`src/rtl/stream_pkg.sv`:
```
// Shared types and default widths for the narrow-to-wide stream upsizer.
package stream_pkg;

  localparam int DEF_DATA_WIDTH = 8;
  localparam int DEF_DATA_RATIO = 4;
  localparam int DEF_OUT_DEPTH  = 4;

  localparam int LANE_IDX_W = $clog2(DEF_DATA_RATIO);
  localparam int FILL_W     = $clog2(DEF_OUT_DEPTH + 1);

  typedef struct packed {
    logic [DEF_DATA_RATIO-1:0][DEF_DATA_WIDTH-1:0] lanes;
    logic [DEF_DATA_RATIO-1:0]                     keep;
    logic                                          last;
  } beat_t;

  typedef enum logic {
    IDLE = 1'b0,
    FILL = 1'b1
  } pack_state_e;

  // Flattened width of one beat: lanes, keep mask and last flag.
  function automatic int beat_bits(input int ratio, input int width);
    return ratio * width + ratio + 1;
  endfunction

endpackage

```
`src/rtl/stream_fifo.sv`:
```
// Generic first-word-fall-through register FIFO; rdata reads as zero while empty.
module stream_fifo #(
  parameter int WIDTH = 8,
  parameter int DEPTH = 4
) (
  input  logic                         clk,
  input  logic                         rst_n,
  input  logic                         push,
  input  logic                         pop,
  input  logic [WIDTH-1:0]             wdata,
  output logic [WIDTH-1:0]             rdata,
  output logic [$clog2(DEPTH+1)-1:0]   count,
  output logic                         full,
  output logic                         empty
);

  localparam int AW = (DEPTH > 1) ? $clog2(DEPTH) : 1;
  localparam int CW = $clog2(DEPTH + 1);

  logic [WIDTH-1:0] mem_r [DEPTH];
  logic [AW-1:0]    wptr_r;
  logic [AW-1:0]    rptr_r;
  logic [CW-1:0]    count_r;
  logic             do_push_s;
  logic             do_pop_s;

  assign full      = (count_r == CW'(DEPTH));
  assign empty     = (count_r == CW'(0));
  assign count     = count_r;
  assign do_push_s = push && !full;
  assign do_pop_s  = pop && !empty;
  assign rdata     = empty ? '0 : mem_r[rptr_r];

  // Storage write; pointers wrap naturally because DEPTH is a power of two.
  always_ff @(posedge clk) begin
    if (do_push_s) begin
      mem_r[wptr_r] <= wdata;
    end
  end

  // Pointer and occupancy registers.
  always_ff @(posedge clk) begin
    if (!rst_n) begin
      wptr_r  <= '0;
      rptr_r  <= '0;
      count_r <= '0;
    end else begin
      if (do_push_s) begin
        wptr_r <= wptr_r + AW'(1);
      end
      if (do_pop_s) begin
        rptr_r <= rptr_r + AW'(1);
      end
      if (do_push_s && !do_pop_s) begin
        count_r <= count_r + CW'(1);
      end else if (do_pop_s && !do_push_s) begin
        count_r <= count_r - CW'(1);
      end
    end
  end

endmodule

```
`src/rtl/stream_upsize_pack.sv`:
```
// Packs narrow stream words into wide beats queued in an output FIFO.
// Optional idle-timeout flush of a partial beat: define STREAM_UPSIZE_FLUSH_EN.
module stream_upsize_pack
  import stream_pkg::*;
#(
  parameter int T_DATA_WIDTH   = DEF_DATA_WIDTH,
  parameter int T_DATA_RATIO   = DEF_DATA_RATIO,
  parameter int OUT_DEPTH      = DEF_OUT_DEPTH,
  parameter int TIMEOUT_CYCLES = 16
) (
  input  logic                                      clk,
  input  logic                                      rst_n,
  input  logic [T_DATA_WIDTH-1:0]                   s_data_i,
  input  logic                                      s_last_i,
  input  logic                                      s_valid_i,
  output logic                                      s_ready_o,
  output logic [T_DATA_RATIO-1:0][T_DATA_WIDTH-1:0] m_data_o,
  output logic [T_DATA_RATIO-1:0]                   m_keep_o,
  output logic                                      m_last_o,
  output logic                                      m_valid_o,
  input  logic                                      m_ready_i,
  output logic [$clog2(OUT_DEPTH+1)-1:0]            fill_level_o
);

  localparam int IDX_W  = (T_DATA_RATIO > 1) ? $clog2(T_DATA_RATIO) : 1;
  localparam int BEAT_W = beat_bits(T_DATA_RATIO, T_DATA_WIDTH);

  typedef logic [T_DATA_RATIO-1:0][T_DATA_WIDTH-1:0] lanes_t;

  if (T_DATA_RATIO < 2 || OUT_DEPTH < 2 || TIMEOUT_CYCLES < 1) begin : g_bad_cfg
    $error("stream_upsize_pack: unsupported parameter set");
  end

  pack_state_e             state_r, state_s;
  logic [IDX_W-1:0]        idx_r, idx_s;
  lanes_t                  lanes_r, lanes_s, lanes_cur_s;
  logic [T_DATA_RATIO-1:0] keep_r, keep_s, keep_cur_s;
  logic                    accept_s;
  logic                    flush_s;
  logic                    push_s;
  logic [BEAT_W-1:0]       push_data_s;
  logic [BEAT_W-1:0]       rdata_s;
  logic                    full_s;
  logic                    empty_s;

  assign s_ready_o = !full_s;
  assign m_valid_o = !empty_s;
  assign accept_s  = s_valid_i && s_ready_o;
  assign {m_data_o, m_keep_o, m_last_o} = rdata_s;

  // Packer next state: an accepted word always wins over a timeout flush.
  always_comb begin
    lanes_cur_s         = lanes_r;
    keep_cur_s          = keep_r;
    lanes_cur_s[idx_r]  = s_data_i;
    keep_cur_s[idx_r]   = 1'b1;
    state_s             = state_r;
    idx_s               = idx_r;
    lanes_s             = lanes_r;
    keep_s              = keep_r;
    push_s              = 1'b0;
    push_data_s         = {lanes_r, keep_r, 1'b0};
    if (accept_s) begin
      if (idx_r == IDX_W'(T_DATA_RATIO - 1) || s_last_i) begin
        push_s      = 1'b1;
        push_data_s = {lanes_cur_s, keep_cur_s, s_last_i};
        state_s     = IDLE;
        idx_s       = '0;
        lanes_s     = '0;
        keep_s      = '0;
      end else begin
        state_s = FILL;
        idx_s   = idx_r + IDX_W'(1);
        lanes_s = lanes_cur_s;
        keep_s  = keep_cur_s;
      end
    end else if (flush_s) begin
      push_s  = 1'b1;
      state_s = IDLE;
      idx_s   = '0;
      lanes_s = '0;
      keep_s  = '0;
    end else begin
      state_s = state_r;
    end
  end

  // Packer registers.
  always_ff @(posedge clk) begin
    if (!rst_n) begin
      state_r <= IDLE;
      idx_r   <= '0;
      lanes_r <= '0;
      keep_r  <= '0;
    end else begin
      state_r <= state_s;
      idx_r   <= idx_s;
      lanes_r <= lanes_s;
      keep_r  <= keep_s;
    end
  end

`ifdef STREAM_UPSIZE_FLUSH_EN
  localparam int CNT_W = $clog2(TIMEOUT_CYCLES + 1);
  logic [CNT_W-1:0] idle_cnt_r;

  // Idle timer for a partial beat; it saturates while a flush waits for FIFO space.
  always_ff @(posedge clk) begin
    if (!rst_n || accept_s || push_s || state_r != FILL) begin
      idle_cnt_r <= '0;
    end else if (idle_cnt_r != CNT_W'(TIMEOUT_CYCLES - 1)) begin
      idle_cnt_r <= idle_cnt_r + CNT_W'(1);
    end
  end

  assign flush_s = (state_r == FILL) && (idle_cnt_r == CNT_W'(TIMEOUT_CYCLES - 1)) && !full_s;
`else
  assign flush_s = 1'b0;
`endif

  stream_fifo #(
    .WIDTH (BEAT_W),
    .DEPTH (OUT_DEPTH)
  ) u_fifo (
    .clk   (clk),
    .rst_n (rst_n),
    .push  (push_s),
    .pop   (m_valid_o && m_ready_i),
    .wdata (push_data_s),
    .rdata (rdata_s),
    .count (fill_level_o),
    .full  (full_s),
    .empty (empty_s)
  );

endmodule

```
`config.mk`:
```
export PLATFORM = asap7
export DESIGN_NAME = stream_upsize_pack
export DESIGN_NICKNAME = d
export VERILOG_FILES = /design/src/rtl/stream_pkg.sv /design/src/rtl/stream_fifo.sv /design/src/rtl/stream_upsize_pack.sv
export SDC_FILE = /design/constraint.sdc
export NUM_CORES = 1
export LEC_CHECK = 0
export BUFFER_PORTS_ARGS = -buffer_cell BUFx2_ASAP7_75t_R
export CORE_MARGIN = 1
export CORE_UTILIZATION = 55
export CORNER = WC
export CTS_CLUSTER_DIAMETER = 40
export DETAILED_ROUTE_END_ITERATION = 10
export GPL_TIMING_DRIVEN = 1
export PLACE_DENSITY = 0.83
export REMOVE_ABC_BUFFERS = 1
export SKIP_CTS_REPAIR_TIMING = 1
export SLEW_MARGIN = 20
export SYNTH_ARGS = -nofsm -noshare
export SYNTH_HDL_FRONTEND = slang
export SYNTH_SLANG_ARGS = --single-unit
```
`constraint.sdc`:
```
# times in ps, capacitances in fF
create_clock -name clk -period 1070 [get_ports clk]
set_clock_uncertainty 10 [all_clocks]
set_input_delay 214 -clock clk [delete_from_list [all_inputs] [get_ports clk]]
set_output_delay 214 -clock clk [all_outputs]
set_load 0.5 [all_outputs]
```
`asap7_excerpts/config.mk`:
```
# Excerpt of asap7/config.mk
# A value set with ?= is a default, which the design's own settings replace.
export DONT_USE_CELLS          = *x1p*_ASAP7* *xp*_ASAP7*
export DONT_USE_CELLS          += SDF* ICG*
export IO_PLACER_H             ?= M4
export IO_PLACER_V             ?= M5
export PLACE_DENSITY ?= 0.60
export MIN_ROUTING_LAYER       ?= M2
export MIN_CLK_ROUTING_LAYER   ?= M4
export MAX_ROUTING_LAYER       ?= M7
```
`asap7_excerpts/tech.lef`:
```
# Excerpt of asap7/lef/asap7_tech_1x_201209.lef
LAYER M1
  TYPE ROUTING ;
  DIRECTION VERTICAL ;
  PITCH 0.036 ;
  WIDTH 0.018 ;
END M1
LAYER M2
  TYPE ROUTING ;
  DIRECTION HORIZONTAL ;
  WIDTH 0.018 ;
  PITCH 0.045 0.036 ;
END M2
LAYER M3
  TYPE ROUTING ;
  DIRECTION VERTICAL ;
  PITCH 0.036 ;
  WIDTH 0.018 ;
END M3
LAYER M4
  TYPE ROUTING ;
  DIRECTION HORIZONTAL ;
  PITCH 0.048 ;
  WIDTH 0.024 ;
END M4
LAYER M5
  TYPE ROUTING ;
  DIRECTION VERTICAL ;
  PITCH 0.048 ;
  WIDTH 0.024 ;
END M5
LAYER M6
  TYPE ROUTING ;
  DIRECTION HORIZONTAL ;
  PITCH 0.064 ;
  WIDTH 0.032 ;
END M6
LAYER M7
  TYPE ROUTING ;
  DIRECTION VERTICAL ;
  PITCH 0.064 ;
  WIDTH 0.032 ;
  TYPE ROUTING ;
  DIRECTION VERTICAL ;
END M7
# Excerpt of asap7/lef/asap7sc7p5t_28_R_1x_220121a.lef
SITE asap7sc7p5t
  CLASS CORE ;
  SIZE 0.054 BY 0.270 ;
END asap7sc7p5t
```
`asap7_excerpts/setRC.tcl`:
```
# Excerpt of asap7/setRC.tcl
# Resistance in kohm and capacitance in fF, per um of wire. Final timing uses extracted values instead.
set_layer_rc -layer M2 -resistance 4.62311E-02 -capacitance 1.84542E-01
set_layer_rc -layer M3 -resistance 3.63251E-02 -capacitance 1.53955E-01
set_layer_rc -layer M4 -resistance 2.03083E-02 -capacitance 1.89434E-01
set_layer_rc -layer M5 -resistance 1.93005E-02 -capacitance 1.71593E-01
set_layer_rc -layer M6 -resistance 1.18619E-02 -capacitance 1.76146E-01
set_layer_rc -layer M7 -resistance 1.25311E-02 -capacitance 1.47030E-01
set_wire_rc -signal -resistance 3.23151E-02 -capacitance 1.73323E-01
set_wire_rc -clock -resistance 5.13971E-02 -capacitance 1.44549E-01
```
`asap7_excerpts/cells.lib`:
```
/* Parts of the Liberty data used for synthesis and timing (excerpt, values as in the source). It
   holds, for a selection of cell families, the type with the most total area after synthesis of the
   first run. It also covers part of the worst setup path after synthesis of the first run. Some of
   that path's arcs have their delay table, in full. Units and nominal conditions, the same in each
   file, are given once. Other cells, attributes and tables are omitted. */
/* asap7/lib/NLDM/asap7sc7p5t_AO_RVT_SS_nldm_211120.lib.gz */
library (asap7sc7p5t_AO_RVT_SS_nldm_211120) {
  delay_model : table_lookup;
  capacitive_load_unit (1,ff);
  leakage_power_unit : "1pW";
  time_unit : "1ps";
  voltage_unit : "1V";
  nom_temperature : 100;
  nom_voltage : 0.63;
  operating_conditions (PVT_0P63V_100C) {
    process : 1;
    temperature : 100;
    voltage : 0.63;
  }
  cell (AO21x1_ASAP7_75t_R) {
    area : 0.08748;
    leakage_power () {
      value : 1595.57;
    }
    pin (Y) {
      direction : output;
      function : "(A1 * A2) + (B)";
      max_capacitance : 46.08;
    }
    pin (A1) {
      direction : input;
      capacitance : 0.514506;
    }
    pin (A2) {
      direction : input;
      capacitance : 0.528252;
    }
    pin (B) {
      direction : input;
      capacitance : 0.529141;
    }
  }
}
/* asap7/lib/NLDM/asap7sc7p5t_INVBUF_RVT_SS_nldm_220122.lib.gz */
library (asap7sc7p5t_INVBUF_RVT_SS_nldm_211120) {
  lu_table_template (delay_template_7x7_x1) {
    variable_1 : input_net_transition;
    variable_2 : total_output_net_capacitance;
  }
  cell (BUFx4f_ASAP7_75t_R) {
    area : 0.11664;
    pin (Y) {
      direction : output;
      function : "A";
      max_capacitance : 184.32;
      timing () {
        related_pin : "A";
        timing_sense : positive_unate;
        timing_type : combinational;
        cell_rise (delay_template_7x7_x1) {
          index_1 ("5, 10, 20, 40, 80, 160, 320");
          index_2 ("2.88, 5.76, 11.52, 23.04, 46.08, 92.16, 184.32");
          values ( \
            "23.232, 28.4829, 38.1523, 56.8489, 93.9605, 167.982, 315.977", \
            "24.9774, 30.2299, 39.8975, 58.6257, 95.7434, 169.793, 317.769", \
            "28.7591, 34.0013, 43.5841, 62.3185, 99.4635, 173.523, 321.518", \
            "35.4443, 40.6857, 50.2583, 69.0199, 106.166, 180.227, 328.227", \
            "44.9828, 50.3963, 60.1132, 78.9645, 116.058, 190.084, 338.048", \
            "58.4166, 64.1339, 74.0234, 92.7523, 129.96, 203.861, 351.877", \
            "76.5729, 82.9155, 93.1392, 111.833, 148.79, 222.927, 371.324" \
          );
        }
      }
    }
    pin (A) {
      direction : input;
      capacitance : 0.948612;
    }
  }
  cell (INVx1_ASAP7_75t_R) {
    area : 0.04374;
    leakage_power () {
      value : 707.158;
    }
    pin (Y) {
      direction : output;
      function : "!A";
      max_capacitance : 46.08;
    }
    pin (A) {
      direction : input;
      capacitance : 0.578766;
    }
  }
  cell (INVx2_ASAP7_75t_R) {
    area : 0.05832;
    pin (Y) {
      direction : output;
      function : "!A";
      max_capacitance : 92.16;
      timing () {
        related_pin : "A";
        timing_sense : negative_unate;
        timing_type : combinational;
        cell_rise (delay_template_7x7_x1) {
          index_1 ("5, 10, 20, 40, 80, 160, 320");
          index_2 ("1.44, 2.88, 5.76, 11.52, 23.04, 46.08, 92.16");
          values ( \
            "9.24584, 13.9292, 23.2217, 41.7422, 78.5059, 152.194, 299.513", \
            "10.9434, 15.7006, 24.985, 43.476, 80.2601, 153.899, 301.223", \
            "14.43, 19.3887, 28.6687, 47.0249, 83.9176, 157.628, 304.745", \
            "19.1038, 26.0429, 36.1645, 54.5015, 91.3986, 164.954, 312.827", \
            "25.2373, 34.8508, 49.1032, 69.9361, 106.631, 179.957, 326.987", \
            "33.0349, 46.119, 65.9546, 95.3076, 137.415, 210.504, 357.275", \
            "42.7588, 60.8245, 88.3944, 128.872, 187.182, 271.311, 419" \
          );
        }
      }
    }
    pin (A) {
      direction : input;
      capacitance : 1.10936;
    }
  }
}
/* asap7/lib/NLDM/asap7sc7p5t_OA_RVT_SS_nldm_211120.lib.gz */
library (asap7sc7p5t_OA_RVT_SS_nldm_211120) {
  lu_table_template (delay_template_7x7_x1) {
    variable_1 : input_net_transition;
    variable_2 : total_output_net_capacitance;
  }
  cell (OA31x2_ASAP7_75t_R) {
    area : 0.2187;
    leakage_power () {
      value : 2575.97;
    }
    pin (Y) {
      direction : output;
      function : "(A1 * B1) + (A2 * B1) + (A3 * B1)";
      max_capacitance : 92.16;
      timing () {
        related_pin : "A3";
        timing_sense : positive_unate;
        timing_type : combinational;
        cell_rise (delay_template_7x7_x1) {
          index_1 ("5, 10, 20, 40, 80, 160, 320");
          index_2 ("1.44, 2.88, 5.76, 11.52, 23.04, 46.08, 92.16");
          values ( \
            "36.4875, 42.6243, 53.1093, 72.2746, 109.447, 183.344, 330.932", \
            "37.7795, 43.9261, 54.4157, 73.5802, 110.757, 184.658, 332.247", \
            "40.6946, 46.8246, 57.309, 76.4643, 113.659, 187.566, 335.158", \
            "47.346, 53.4093, 63.8644, 83.0351, 120.248, 194.174, 341.778", \
            "58.6115, 64.9018, 75.5056, 94.6762, 131.932, 205.867, 353.47", \
            "74.6963, 81.337, 92.1461, 111.622, 149.265, 223.227, 370.778", \
            "98.6567, 106.013, 117.51, 137.285, 174.748, 249.097, 396.822" \
          );
        }
      }
    }
    pin (A1) {
      direction : input;
      capacitance : 0.82115;
    }
    pin (A2) {
      direction : input;
      capacitance : 0.825409;
    }
    pin (A3) {
      direction : input;
      capacitance : 1.00409;
    }
    pin (B1) {
      direction : input;
      capacitance : 0.466158;
    }
  }
}
/* asap7/lib/NLDM/asap7sc7p5t_SEQ_RVT_SS_nldm_220123.lib */
library (asap7sc7p5t_SEQ_RVT_SS_nldm_220123) {
  cell (DFFHQNx1_ASAP7_75t_R) {
    area : 0.2916;
    leakage_power () {
      value : 3148.24;
    }
    pin (QN) {
      direction : output;
      function : "IQN";
      max_capacitance : 46.08;
    }
    pin (CLK) {
      direction : input;
      capacitance : 0.446638;
    }
    pin (D) {
      direction : input;
      capacitance : 0.524726;
    }
    ff (IQN,IQNN) {
      clocked_on : "CLK";
      next_state : "!D";
    }
  }
}
```
=== The excerpt's cells in the synthesized netlist of the first run ===
{| class="wikitable"
|+ Instances and area
! cell !! count !! area (sq um)
|-
| DFFHQNx1 || 195 || 56.862
|-
| OA31x2 || 96 || 20.995
|-
| AO21x1 || 153 || 13.384
|-
| INVx1 || 181 || 7.917
|-
| BUFx4f || 3 || 0.350
|-
| INVx2 || 2 || 0.117
|-
| types not in the excerpt (28) || 532 || 52.328
|-
| all cells || 1,162 || 151.953
|}

=== Cell delays on the worst setup path before layout of the first run ===
Ideal clock, no wire load.

* Path kind: input port to flip-flop
* Input arrival: 214.0 ps

{| class="wikitable"
|+ Arcs
! cell !! arc !! edges !! input transition (ps) !! load (fF) !! cell delay (ps) !! output arrival (ps)
|-
| BUFx3 || A->Y || fall->fall || 0.0 || 4.62 || 30.0 || 244.0
|-
| INVx2 || A->Y || fall->rise || 22.8 || 5.68 || 29.5 || 273.5
|-
| AOI221x1 || B2->Y || rise->fall || 44.1 || 1.12 || 31.7 || 305.2
|-
| BUFx6f || A->Y || fall->fall || 47.0 || 9.14 || 44.2 || 349.5
|-
| NAND2x1 || A->Y || fall->rise || 23.4 || 1.09 || 24.0 || 373.5
|-
| BUFx3 || A->Y || rise->rise || 28.1 || 8.77 || 46.9 || 420.4
|-
| BUFx4f || A->Y || rise->rise || 47.5 || 10.04 || 49.6 || 470.0
|-
| OA31x2 || A3->Y || rise->rise || 41.8 || 0.52 || 44.0 || 514.0
|}

* Arrival time: 514.0 ps
* Required time: 1,031.0 ps
* Setup slack: 517.0 ps

==> results.toml, run 1 <==
[pwr]
ir_drop_v = 0.00153
power_leakage_nw = 1900
finalPower_uw = 537
power-per-cell-area_nw_per_um2 = 3360

[cts]
insertion_delay_ps = 127
cts_buffers = 17
cts_tree = "built"
clk_path_buf_depth = 2
cts.sinks = 195
clockRootBuffer = "BUFx4"
htreeDepth = 4
clk_pin_slew_worst_paths_ps = 26

[timing]
min_period_over_period_pct = 78.1
max-slew-margin-rel_pct = 24.4
setup_viol = 0
hold_viol = 0
rsz0062_at_grt = "no"
fmax_mhz = 1200
finalCriticalPeriod_ps = 835
slew_violations = 0
tns_ps = 0
worst_pin_slew_ps = 242

[final_layout]
antenna_cells = 0
multi_input_area_um2 = 78.5
postLayoutCellArea_um2 = 160
seqCellArea_um2 = 56.9
drive_gt1_share_pct = 37.3
fillers = 1293
num-nets-final = 1167
utilization_pct = 58.6
instances_no_fill = 1289
area_growth_pct = 5.22

[floorplanning]
die-area_um2 = 347
coreArea_um2 = 273
die_h_um = 18.6
die_w_um = 18.6
fp-row-count = 61
ios = 55
start_util_pct = 55.7

[logic_synthesis]
synth_xor_area_share_pct = 0.317
synth_sequential_area_ratio_pct = 37.4
synthDistinctLibCells = 34
syn_area_um2 = 152
synthAdderAreaFrac_pct = 0
synth_comb_area_leader = "compound AO/OA/AOI/OAI gates"
synth_top_area_cell = "DFFHQNx1"
yosysWarnings = 1
yosys-top-cells-area = "DFFHQNx1, OA31x2, AO21x1"
syn_avg_cell_area_um2 = 0.131
syn-instance-count = 1162
synth-main-ff-cell = "DFFHQNx1"
async_flop_share_pct = 0
ys_ff_latch = 195
synth_top_cell_area_share_pct = 37.4
synth_compound_area_share_pct = 39.9
synth-simple-area-share_pct = 11.5

[setup_path]
path_class = "reg2out"
rr_worst_depth = 6
timing.rr.end = "u_fifo.mem_r[3][26]"
r2r_start = "u_fifo.count[2]"
endpoint_kind = "output port"
path_max_fanout = 46
crit_path_start_kind = "flop"
reg2reg_slack_ps = 419
critPathRequiredTime_ps = 846
arrival_ps = 611

[routing]
via_per_inst = 7.91
drc = 0
routed_wl_mm = 2.95
dr.pass1.iters = 6
postRouteAntennaNets = 0
routedWlPerCell_um = 2.29
first_iter_violations = 257
vias = 10200

[global_routing]
grt_pass1_vias = 9203
grt_max_degree = 85
grtUsageTotal_pct = 10.2
grt_pass1_wl_mm = 4.57
grt_overflow = 0

[worst_hold_path]
whs_path_depth = 1
hold_start = "u_fifo.mem_r[2][1]"
hold_path_end = "u_fifo.mem_r[2][1]"
hold_class = "reg2reg"

[place]
hpwlAfterDp_mm = 1.81
port_buffers = 54
placedCellCount = 1249
dpl_cell_area_um2 = 153
globalplace.congestion = 0.549

[flow_run]
timing.max_cap.violations = 0

[outcome]
status = "completed"
-- area by class of cell --
cell class	count	share of cell area, %
Tap cell	122	2.23
Clock inverter	6	0.392
Sequential cell	195	35.6
Clock buffer	26	3.18
Multi-Input combinational cell	678	49.1
Inverter	183	5.03
Timing Repair Buffer	79	4.48
-- worst max-delay path by stage --
stage                     startpoint                   to  slack [ps]  depth (start not counted)
after floorplan             s_last_i  u_fifo.mem_r[3][36]        -918                          4
after global placement      s_last_i  u_fifo.mem_r[3][27]         276                          7
after detailed placement    s_last_i  u_fifo.mem_r[3][14]         266                          7
after CTS                       flop         m_data_o[12]         241                          5
after global routing            flop         m_data_o[14]         215                          5
final                           flop         m_data_o[12]         235                          5
-- placed cells by master, fill, tap and decap left out, types with 2 or more instances in the layout --
| cell type | n |
|---|---|
| DFFHQNx1 | 194 |
| AND5x1 | 2 |
| OR4x1 | 2 |
| INVx6 | 3 |
| AO32x1 | 16 |
| NAND2x1 | 78 |
| BUFx6f | 3 |
| BUFx2 | 63 |
| NOR2x1 | 25 |
| OA31x2 | 96 |
| INVx2 | 3 |
| BUFx3 | 4 |
| BUFx12f | 2 |
| AOI21x1 | 26 |
| AND4x1 | 11 |
| OAI21x1 | 2 |
| NAND2x2 | 4 |
| AO21x1 | 153 |
| AND2x2 | 27 |
| INVx5 | 2 |
| BUFx10 | 25 |
| OA211x2 | 87 |
| AND3x1 | 37 |
| BUFx4f | 2 |
| BUFx5 | 4 |
| XNOR2x2 | 3 |
| OA21x2 | 99 |
| INVx1 | 180 |
-- sequential cells by signal, summed over array words and instances (netlist names), named ones only --
register / cells
keep_r: 4
lanes_r: 32
u_fifo.mem_r: 148
u_fifo.wptr_r: 2
u_fifo.rptr_r: 2
idx_r: 2
u_fifo.count: 3
-- cell usage after synthesis, types with 2 or more instances --
cell type and instances:
INVx2 2, OR4x1 2, AO32x1 16, NAND2x1 78, BUFx2 88, OAI21x1 2, AND2x2 27, NAND2x2 4
AOI21x1 26, DFFHQNx1 195, BUFx3 9, AO21x1 153, INVx1 181, AND3x1 37, NOR2x1 25, AND5x1 2
OA211x2 87, OA31x2 96, OA21x2 99, XNOR2x2 3, BUFx6f 5, BUFx4f 3, AND4x1 11
-- routing by layer --
metal | GRT usage (%) | routed length (um)
M2 | 24.1 | 1060
M3 | 21.3 | 1470
M4 | 2.34 | 362
M5 | 1.99 | 54
M6 | 0 | 0
M7 | 0 | 0
-- kinds of logic after synthesis --
| group | count (synthesis) |
|---|---|
| compound gates | 484 |
| xor+xnor | 3 |
| buf+inv | 289 |
| flops | 195 |
| simple gates | 191 |
-- worst max-delay path, cell delays in order (launching register included) --
cell and delay (ps):
DFFHQNx3 168, BUFx3 128, NAND2x1 28, OA211x2 63, OA21x2 38, BUFx2 28
-- through the flow --
step | worst slack [ps] | hold slack, ps
6_report | 235 | 68.3
5_1_grt | 215 | 73.7
4_1_cts | 241 | 68.7
3_5_place_dp | 266 | 68.3
3_3_place_gp | 276 | 67.5
2_1_floorplan | -918 | 65.9
-- where the power goes --
part	switching (mW)	total (mW)	internal (mW)
Clock	0.0626	0.142	0.0797
Sequential	0.0179	0.249	0.230
Combinational	0.0553	0.146	0.0890
(Power assumes the default switching activity.)
==> inputs of run 2 (changes only) <==
==> constraint.sdc (replaced) <==
# times in ps, capacitances in fF
create_clock -name clk -period 790 [get_ports clk]
set_clock_uncertainty 10 [all_clocks]
set_input_delay 158 -clock clk [delete_from_list [all_inputs] [get_ports clk]]
set_output_delay 158 -clock clk [all_outputs]
set_load 0.5 [all_outputs]
==> run 2 against run 1 <==
Via count is 1.2% higher. Utilization is 0.34 points higher. Combinational power is 34% higher. Sequential share of layout area is 0.20 points lower. Final cell count is 0.54% higher. Critical path depth stayed put. Clock power is 34% higher. Total power is 35% higher. Die area stayed put. Critical endpoint is now m_data_o[9]. Largest cell class unchanged. Highest routed layer unchanged.
==> results.toml, run 2 (same netlist as run 1, synthesis figures left out) <==
[outcome]
status = "completed"

[global_routing]
grt_pass1_wl_mm = 4.64
grt_max_degree = 69
grt_pass1_vias = 9366
grt_overflow = 0
grtUsageTotal_pct = 10.4

[floorplanning]
fp-row-count = 61
die_h_um = 18.6
coreArea_um2 = 273
ios = 55
start_util_pct = 55.7
die-area_um2 = 347
die_w_um = 18.6

[setup_path]
path_buf_inv = 2
critPathRequiredTime_ps = 622
max_stage_delay_ps = 187
path_max_fanout = 41
cp_top_family = "flip-flops"
slowest_stage = "DFFHQNx3"
crit_chain = "BUFx5 -> NAND2x1 -> OA211x2 -> OA21x2 -> BUFx2"
crit_path_start_kind = "flop"
arrival_ps = 588
endpoint_kind = "output port"
path_class = "reg2out"

[final_layout]
antenna_cells = 0
utilization_pct = 58.9
regMostFlops = "u_fifo.mem_r"
area_growth_pct = 5.82
final_cell_mix = "DFFHQNx1, INVx1, AO21x1"
largest_register_ffs = 148
fillers = 1256
seqCellArea_um2 = 56.9
multi_input_area_um2 = 78.5
drive_gt1_share_pct = 37.6
num-nets-final = 1174
instances_no_fill = 1296
top_regs = "u_fifo.mem_r (148), lanes_r (32), keep_r (4)"
final_common_cell = "DFFHQNx1"

[cts]
cts_buffers = 17
insertion_delay_ps = 128
clockRootBuffer = "BUFx4"
clk_path_buf_depth = 2
clk_pin_slew_worst_paths_ps = 27
cts.sinks = 195
htreeDepth = 4
cts_tree = "built"

[flow_run]
timing.max_cap.violations = 0

[timing]
fmax_mhz = 1320
whs_ps = 68.0
finalCriticalPeriod_ps = 756
max-slew-margin-rel_pct = 26.3
worst_pin_slew_ps = 236
setup_viol = 0
rsz0062_at_grt = "no"
min_period_over_period_pct = 95.7
tns_ps = 0
slew_violations = 0
fin_ws_ps = 33.8
hold_viol = 0

[routing]
dr.pass1.iters = 4
drc = 0
postRouteAntennaNets = 0
routed_wl_mm = 2.96
m2_length_mm = 1.10
m3RoutedLength_mm = 1.51
first_iter_violations = 319
routed.top_layer = "M5"
via_per_inst = 7.96
routedWlPerCell_um = 2.29
vias = 10300
m4_wirelength_um = 313

[pwr]
power-per-cell-area_nw_per_um2 = 4500
power_leakage_nw = 1910
ir_drop_v = 0.00228

[place]
hpwlAfterDp_mm = 1.81
port_buffers = 54
post-place-ws_ps = 136
globalplace.congestion = 0.534
placedCellCount = 1254

[worst_hold_path]
hold_class = "reg2reg"
-- run 2: per-layer routing --
metal,GRT usage [%],vias to the layer above
M1,-,3983
M2,24.3,5643
M3,22.2,639
M4,2.08,48
M5,1.71,0
M6,0,0
M7,0,-
-- run 2: final cells by class --
cell class	count	share of cell area, %
Clock buffer	24	3.08
Inverter	183	5.00
Tap cell	122	2.21
Multi-Input combinational cell	678	48.8
Clock inverter	8	0.671
Sequential cell	195	35.4
Timing Repair Buffer	86	4.82
-- run 2: path summary, 6_finish.rpt --
path	slack, ps	end	cells after the start	start
hold / removal	68	u_fifo.mem_r[2][4]	1	u_fifo.mem_r[2][4]
setup reg to reg	182	u_fifo.mem_r[3][27]	7	u_fifo.count[0]
setup / recovery	34	m_data_o[9]	5	flop
hold reg to reg	68	u_fifo.mem_r[2][4]	1	u_fifo.mem_r[2][4]
-- run 2: through the flow --
| step | total power [mW] | instance area, um^2 |
|---|---|---|
| 6_report | 0.724 | 161 |
| 5_1_grt | 0.743 | 161 |
| 4_1_cts | 0.721 | 159 |
| 3_5_place_dp | 0.538 | 153 |
| 3_3_place_gp | 0.534 | 153 |
| 2_1_floorplan | 0.514 | 143 |
-- run 2: report_power, final --
group,leakage [nW],switching [mW],internal [mW]
logic,1240,0.0743,0.121
clock network,113,0.0838,0.106
registers,559,0.0248,0.312
total,1910,0.183,0.539
==> inputs of run 3 (changes only) <==
--- a/config.mk
+++ b/config.mk
@@ -5,6 +5,7 @@
 export SDC_FILE = /design/constraint.sdc
 export NUM_CORES = 1
 export LEC_CHECK = 0
+export ABC_AREA = 1
 export BUFFER_PORTS_ARGS = -buffer_cell BUFx2_ASAP7_75t_R
 export CORE_MARGIN = 1
 export CORE_UTILIZATION = 55
==> run 3 against run 2 <==
Sequential share of layout area is 3.4 points higher. Clock-buffer cell count is the same. Global-route usage rose by 0.17 points. Sequential power grew 11%. Via count is 6.1% lower. Worst setup slack improved by 23 ps. Final cell count decreased by 7.9%. Critical endpoint is now m_data_o[2]. Highest routed layer unchanged.
==> results.toml, run 3 <==
[setup_path]
endpoint_kind = "output port"
path_max_fanout = 38
reg2reg_slack_ps = 223
crit_path_start_kind = "flop"
timing.rr.end = "u_fifo.mem_r[1][2]"
rr_worst_depth = 7
arrival_ps = 565
r2r_start = "idx_r[0]"
critPathRequiredTime_ps = 622
path_class = "reg2out"

[timing]
whs_ps = 67.3
max-slew-margin-rel_pct = 25.5
min_period_over_period_pct = 92.8
finalCriticalPeriod_ps = 733
rsz0062_at_grt = "no"
worst_pin_slew_ps = 238
slew_violations = 0
fmax_mhz = 1360
setup_viol = 0
hold_viol = 0
tns_ps = 0
fin_ws_ps = 56.7

[floorplanning]
die_h_um = 17.9
die_w_um = 17.9
die-area_um2 = 319
start_util_pct = 55.9
fp-row-count = 58
ios = 55
coreArea_um2 = 248

[routing]
m2_length_mm = 1.04
postRouteAntennaNets = 0
vias = 9681
routedWlPerCell_um = 2.32
first_iter_violations = 152
drc = 0
via_per_inst = 8.11
routed_wl_mm = 2.77
m3RoutedLength_mm = 1.41
dr.pass1.iters = 5
m4_wirelength_um = 279

[global_routing]
grt_overflow = 0
grt_pass1_vias = 8788
grtUsageTotal_pct = 10.5
grt_max_degree = 75
grt_pass1_wl_mm = 4.42

[logic_synthesis]
synth_top_cell_area_share_pct = 41.1
syn_area_um2 = 138
synthTopCellsByCount = "AO21x1, DFFHQNx1, AOI21x1"
async_flop_share_pct = 0
synthDistinctLibCells = 24
yosys-top-cells-area = "DFFHQNx1, AO21x1, AOI21x1"
synth-main-ff-cell = "DFFHQNx1"
synth_top_area_cell = "DFFHQNx1"
synth_sequential_area_ratio_pct = 41.1
syn-instance-count = 1060
yosysWarnings = 1
syn_avg_cell_area_um2 = 0.131
ys_ff_latch = 195
synth.most_common_cell = "AO21x1"

[final_layout]
fillers = 1256
final_cell_mix = "AO21x1, DFFHQNx1, AOI21x1"
antenna_cells = 0
area_growth_pct = 6.02
num-nets-final = 1081
postLayoutCellArea_um2 = 147
drive_gt1_share_pct = 21.7
top_regs = "u_fifo.mem_r (148), lanes_r (32), keep_r (4)"
final_common_cell = "AO21x1"
regMostFlops = "u_fifo.mem_r"
largest_register_ffs = 148

[place]
dpl_cell_area_um2 = 141
port_buffers = 54
hpwlAfterDp_mm = 1.66
globalplace.congestion = 0.545
post-place-ws_ps = 202

[cts]
cts_tree = "built"
clk_pin_slew_worst_paths_ps = 26
cts_buffers = 17
clockRootBuffer = "BUFx4"
cts.sinks = 195
clk_path_buf_depth = 2
htreeDepth = 4
insertion_delay_ps = 127

[worst_hold_path]
hold_class = "reg2reg"
hold_start = "u_fifo.mem_r[3][4]"
hold_path_end = "u_fifo.mem_r[3][4]"
whs_path_depth = 1

[outcome]
status = "completed"

[pwr]
finalPower_uw = 841
ir_drop_v = 0.00203
power-per-cell-area_nw_per_um2 = 5730
power_leakage_nw = 1880

[flow_run]
timing.max_cap.violations = 0
## run 3: cell count changes after synthesis, sizes merged, moves of 14 or more
cell / previous run / this run
AND3: 37 / 22
AO21: 153 / 259
AO22: 1 / 24
AO32: 16 / 0
AOI21: 26 / 127
BUF: 106 / 92
INV: 183 / 56
NAND2: 82 / 26
NOR2: 25 / 60
OA21: 99 / 76
OA211: 87 / 1
OA31: 96 / 0
OAI21: 2 / 85
## run 3: worst max-delay path by stage
| stage | from | to | slack, ps | cells past startpoint |
|---|---|---|---|---|
| after floorplan | u_fifo.wptr_r[1] | u_fifo.mem_r[1][2] | -517 | 4 |
| after global placement | s_last_i | u_fifo.mem_r[1][2] | 205 | 9 |
| after detailed placement | flop | m_data_o[2] | 202 | 6 |
| after CTS | flop | m_data_o[2] | 65 | 6 |
| after global routing | flop | m_data_o[2] | 45 | 6 |
| final | flop | m_data_o[2] | 57 | 6 |
## run 3: cells by family (layout without fill, tap and decap cells)
logic type | Yosys count | in the layout | synth area share [%]
AO/OA/AOI/OAI | 572 | 572 | 42.2
flip-flops | 195 | 195 | 41.1
buffers and inverters | 148 | 166 | 7.20
AND/OR/NAND/NOR | 144 | 144 | 9.45
XOR/XNOR | 1 | 1 | 0.116
## run 3: layout make-up
cell class                      instances  area [um^2]  area share, %
Multi-Input combinational cell        717         71.7           48.8
Sequential cell                       195         56.9           38.8
Timing Repair Buffer                   81         6.98           4.76
Clock buffer                           24         4.87           3.32
Tap cell                              116         3.38           2.30
Inverter                               56         2.57           1.75
Clock inverter                          5        0.437          0.298
## run 3: power by group
group | total, mW | internal, mW | switching (mW)
clock network | 0.183 | 0.103 | 0.0803
logic | 0.284 | 0.135 | 0.148
registers | 0.374 | 0.340 | 0.0334
total | 0.841 | 0.578 | 0.262
## run 3: critical path, cell delays in order, from the launching register on
cell,delay (ps)
DFFHQNx3,114
INVx3,75
BUFx5,93
AO21x1,44
AO21x1,27
AOI21x1,17
BUFx2,40
## run 3: stage by stage
step           utilization [%]  cells
6_report                  59.3   1194
5_1_grt                   59.3   1194
4_1_cts                   58.9   1188
3_5_place_dp              56.7   1159
3_3_place_gp              56.7   1159
2_1_floorplan                -    968
## run 3: routing by layer
metal	up-vias	global-route usage, %	share of wire [%]
M1	3678	-	-
M2	5379	25.1	38
M3	576	22.0	51
M4	48	2.22	10
M5	0	1.72	1.3
M6	0	0	0
M7	-	0	0
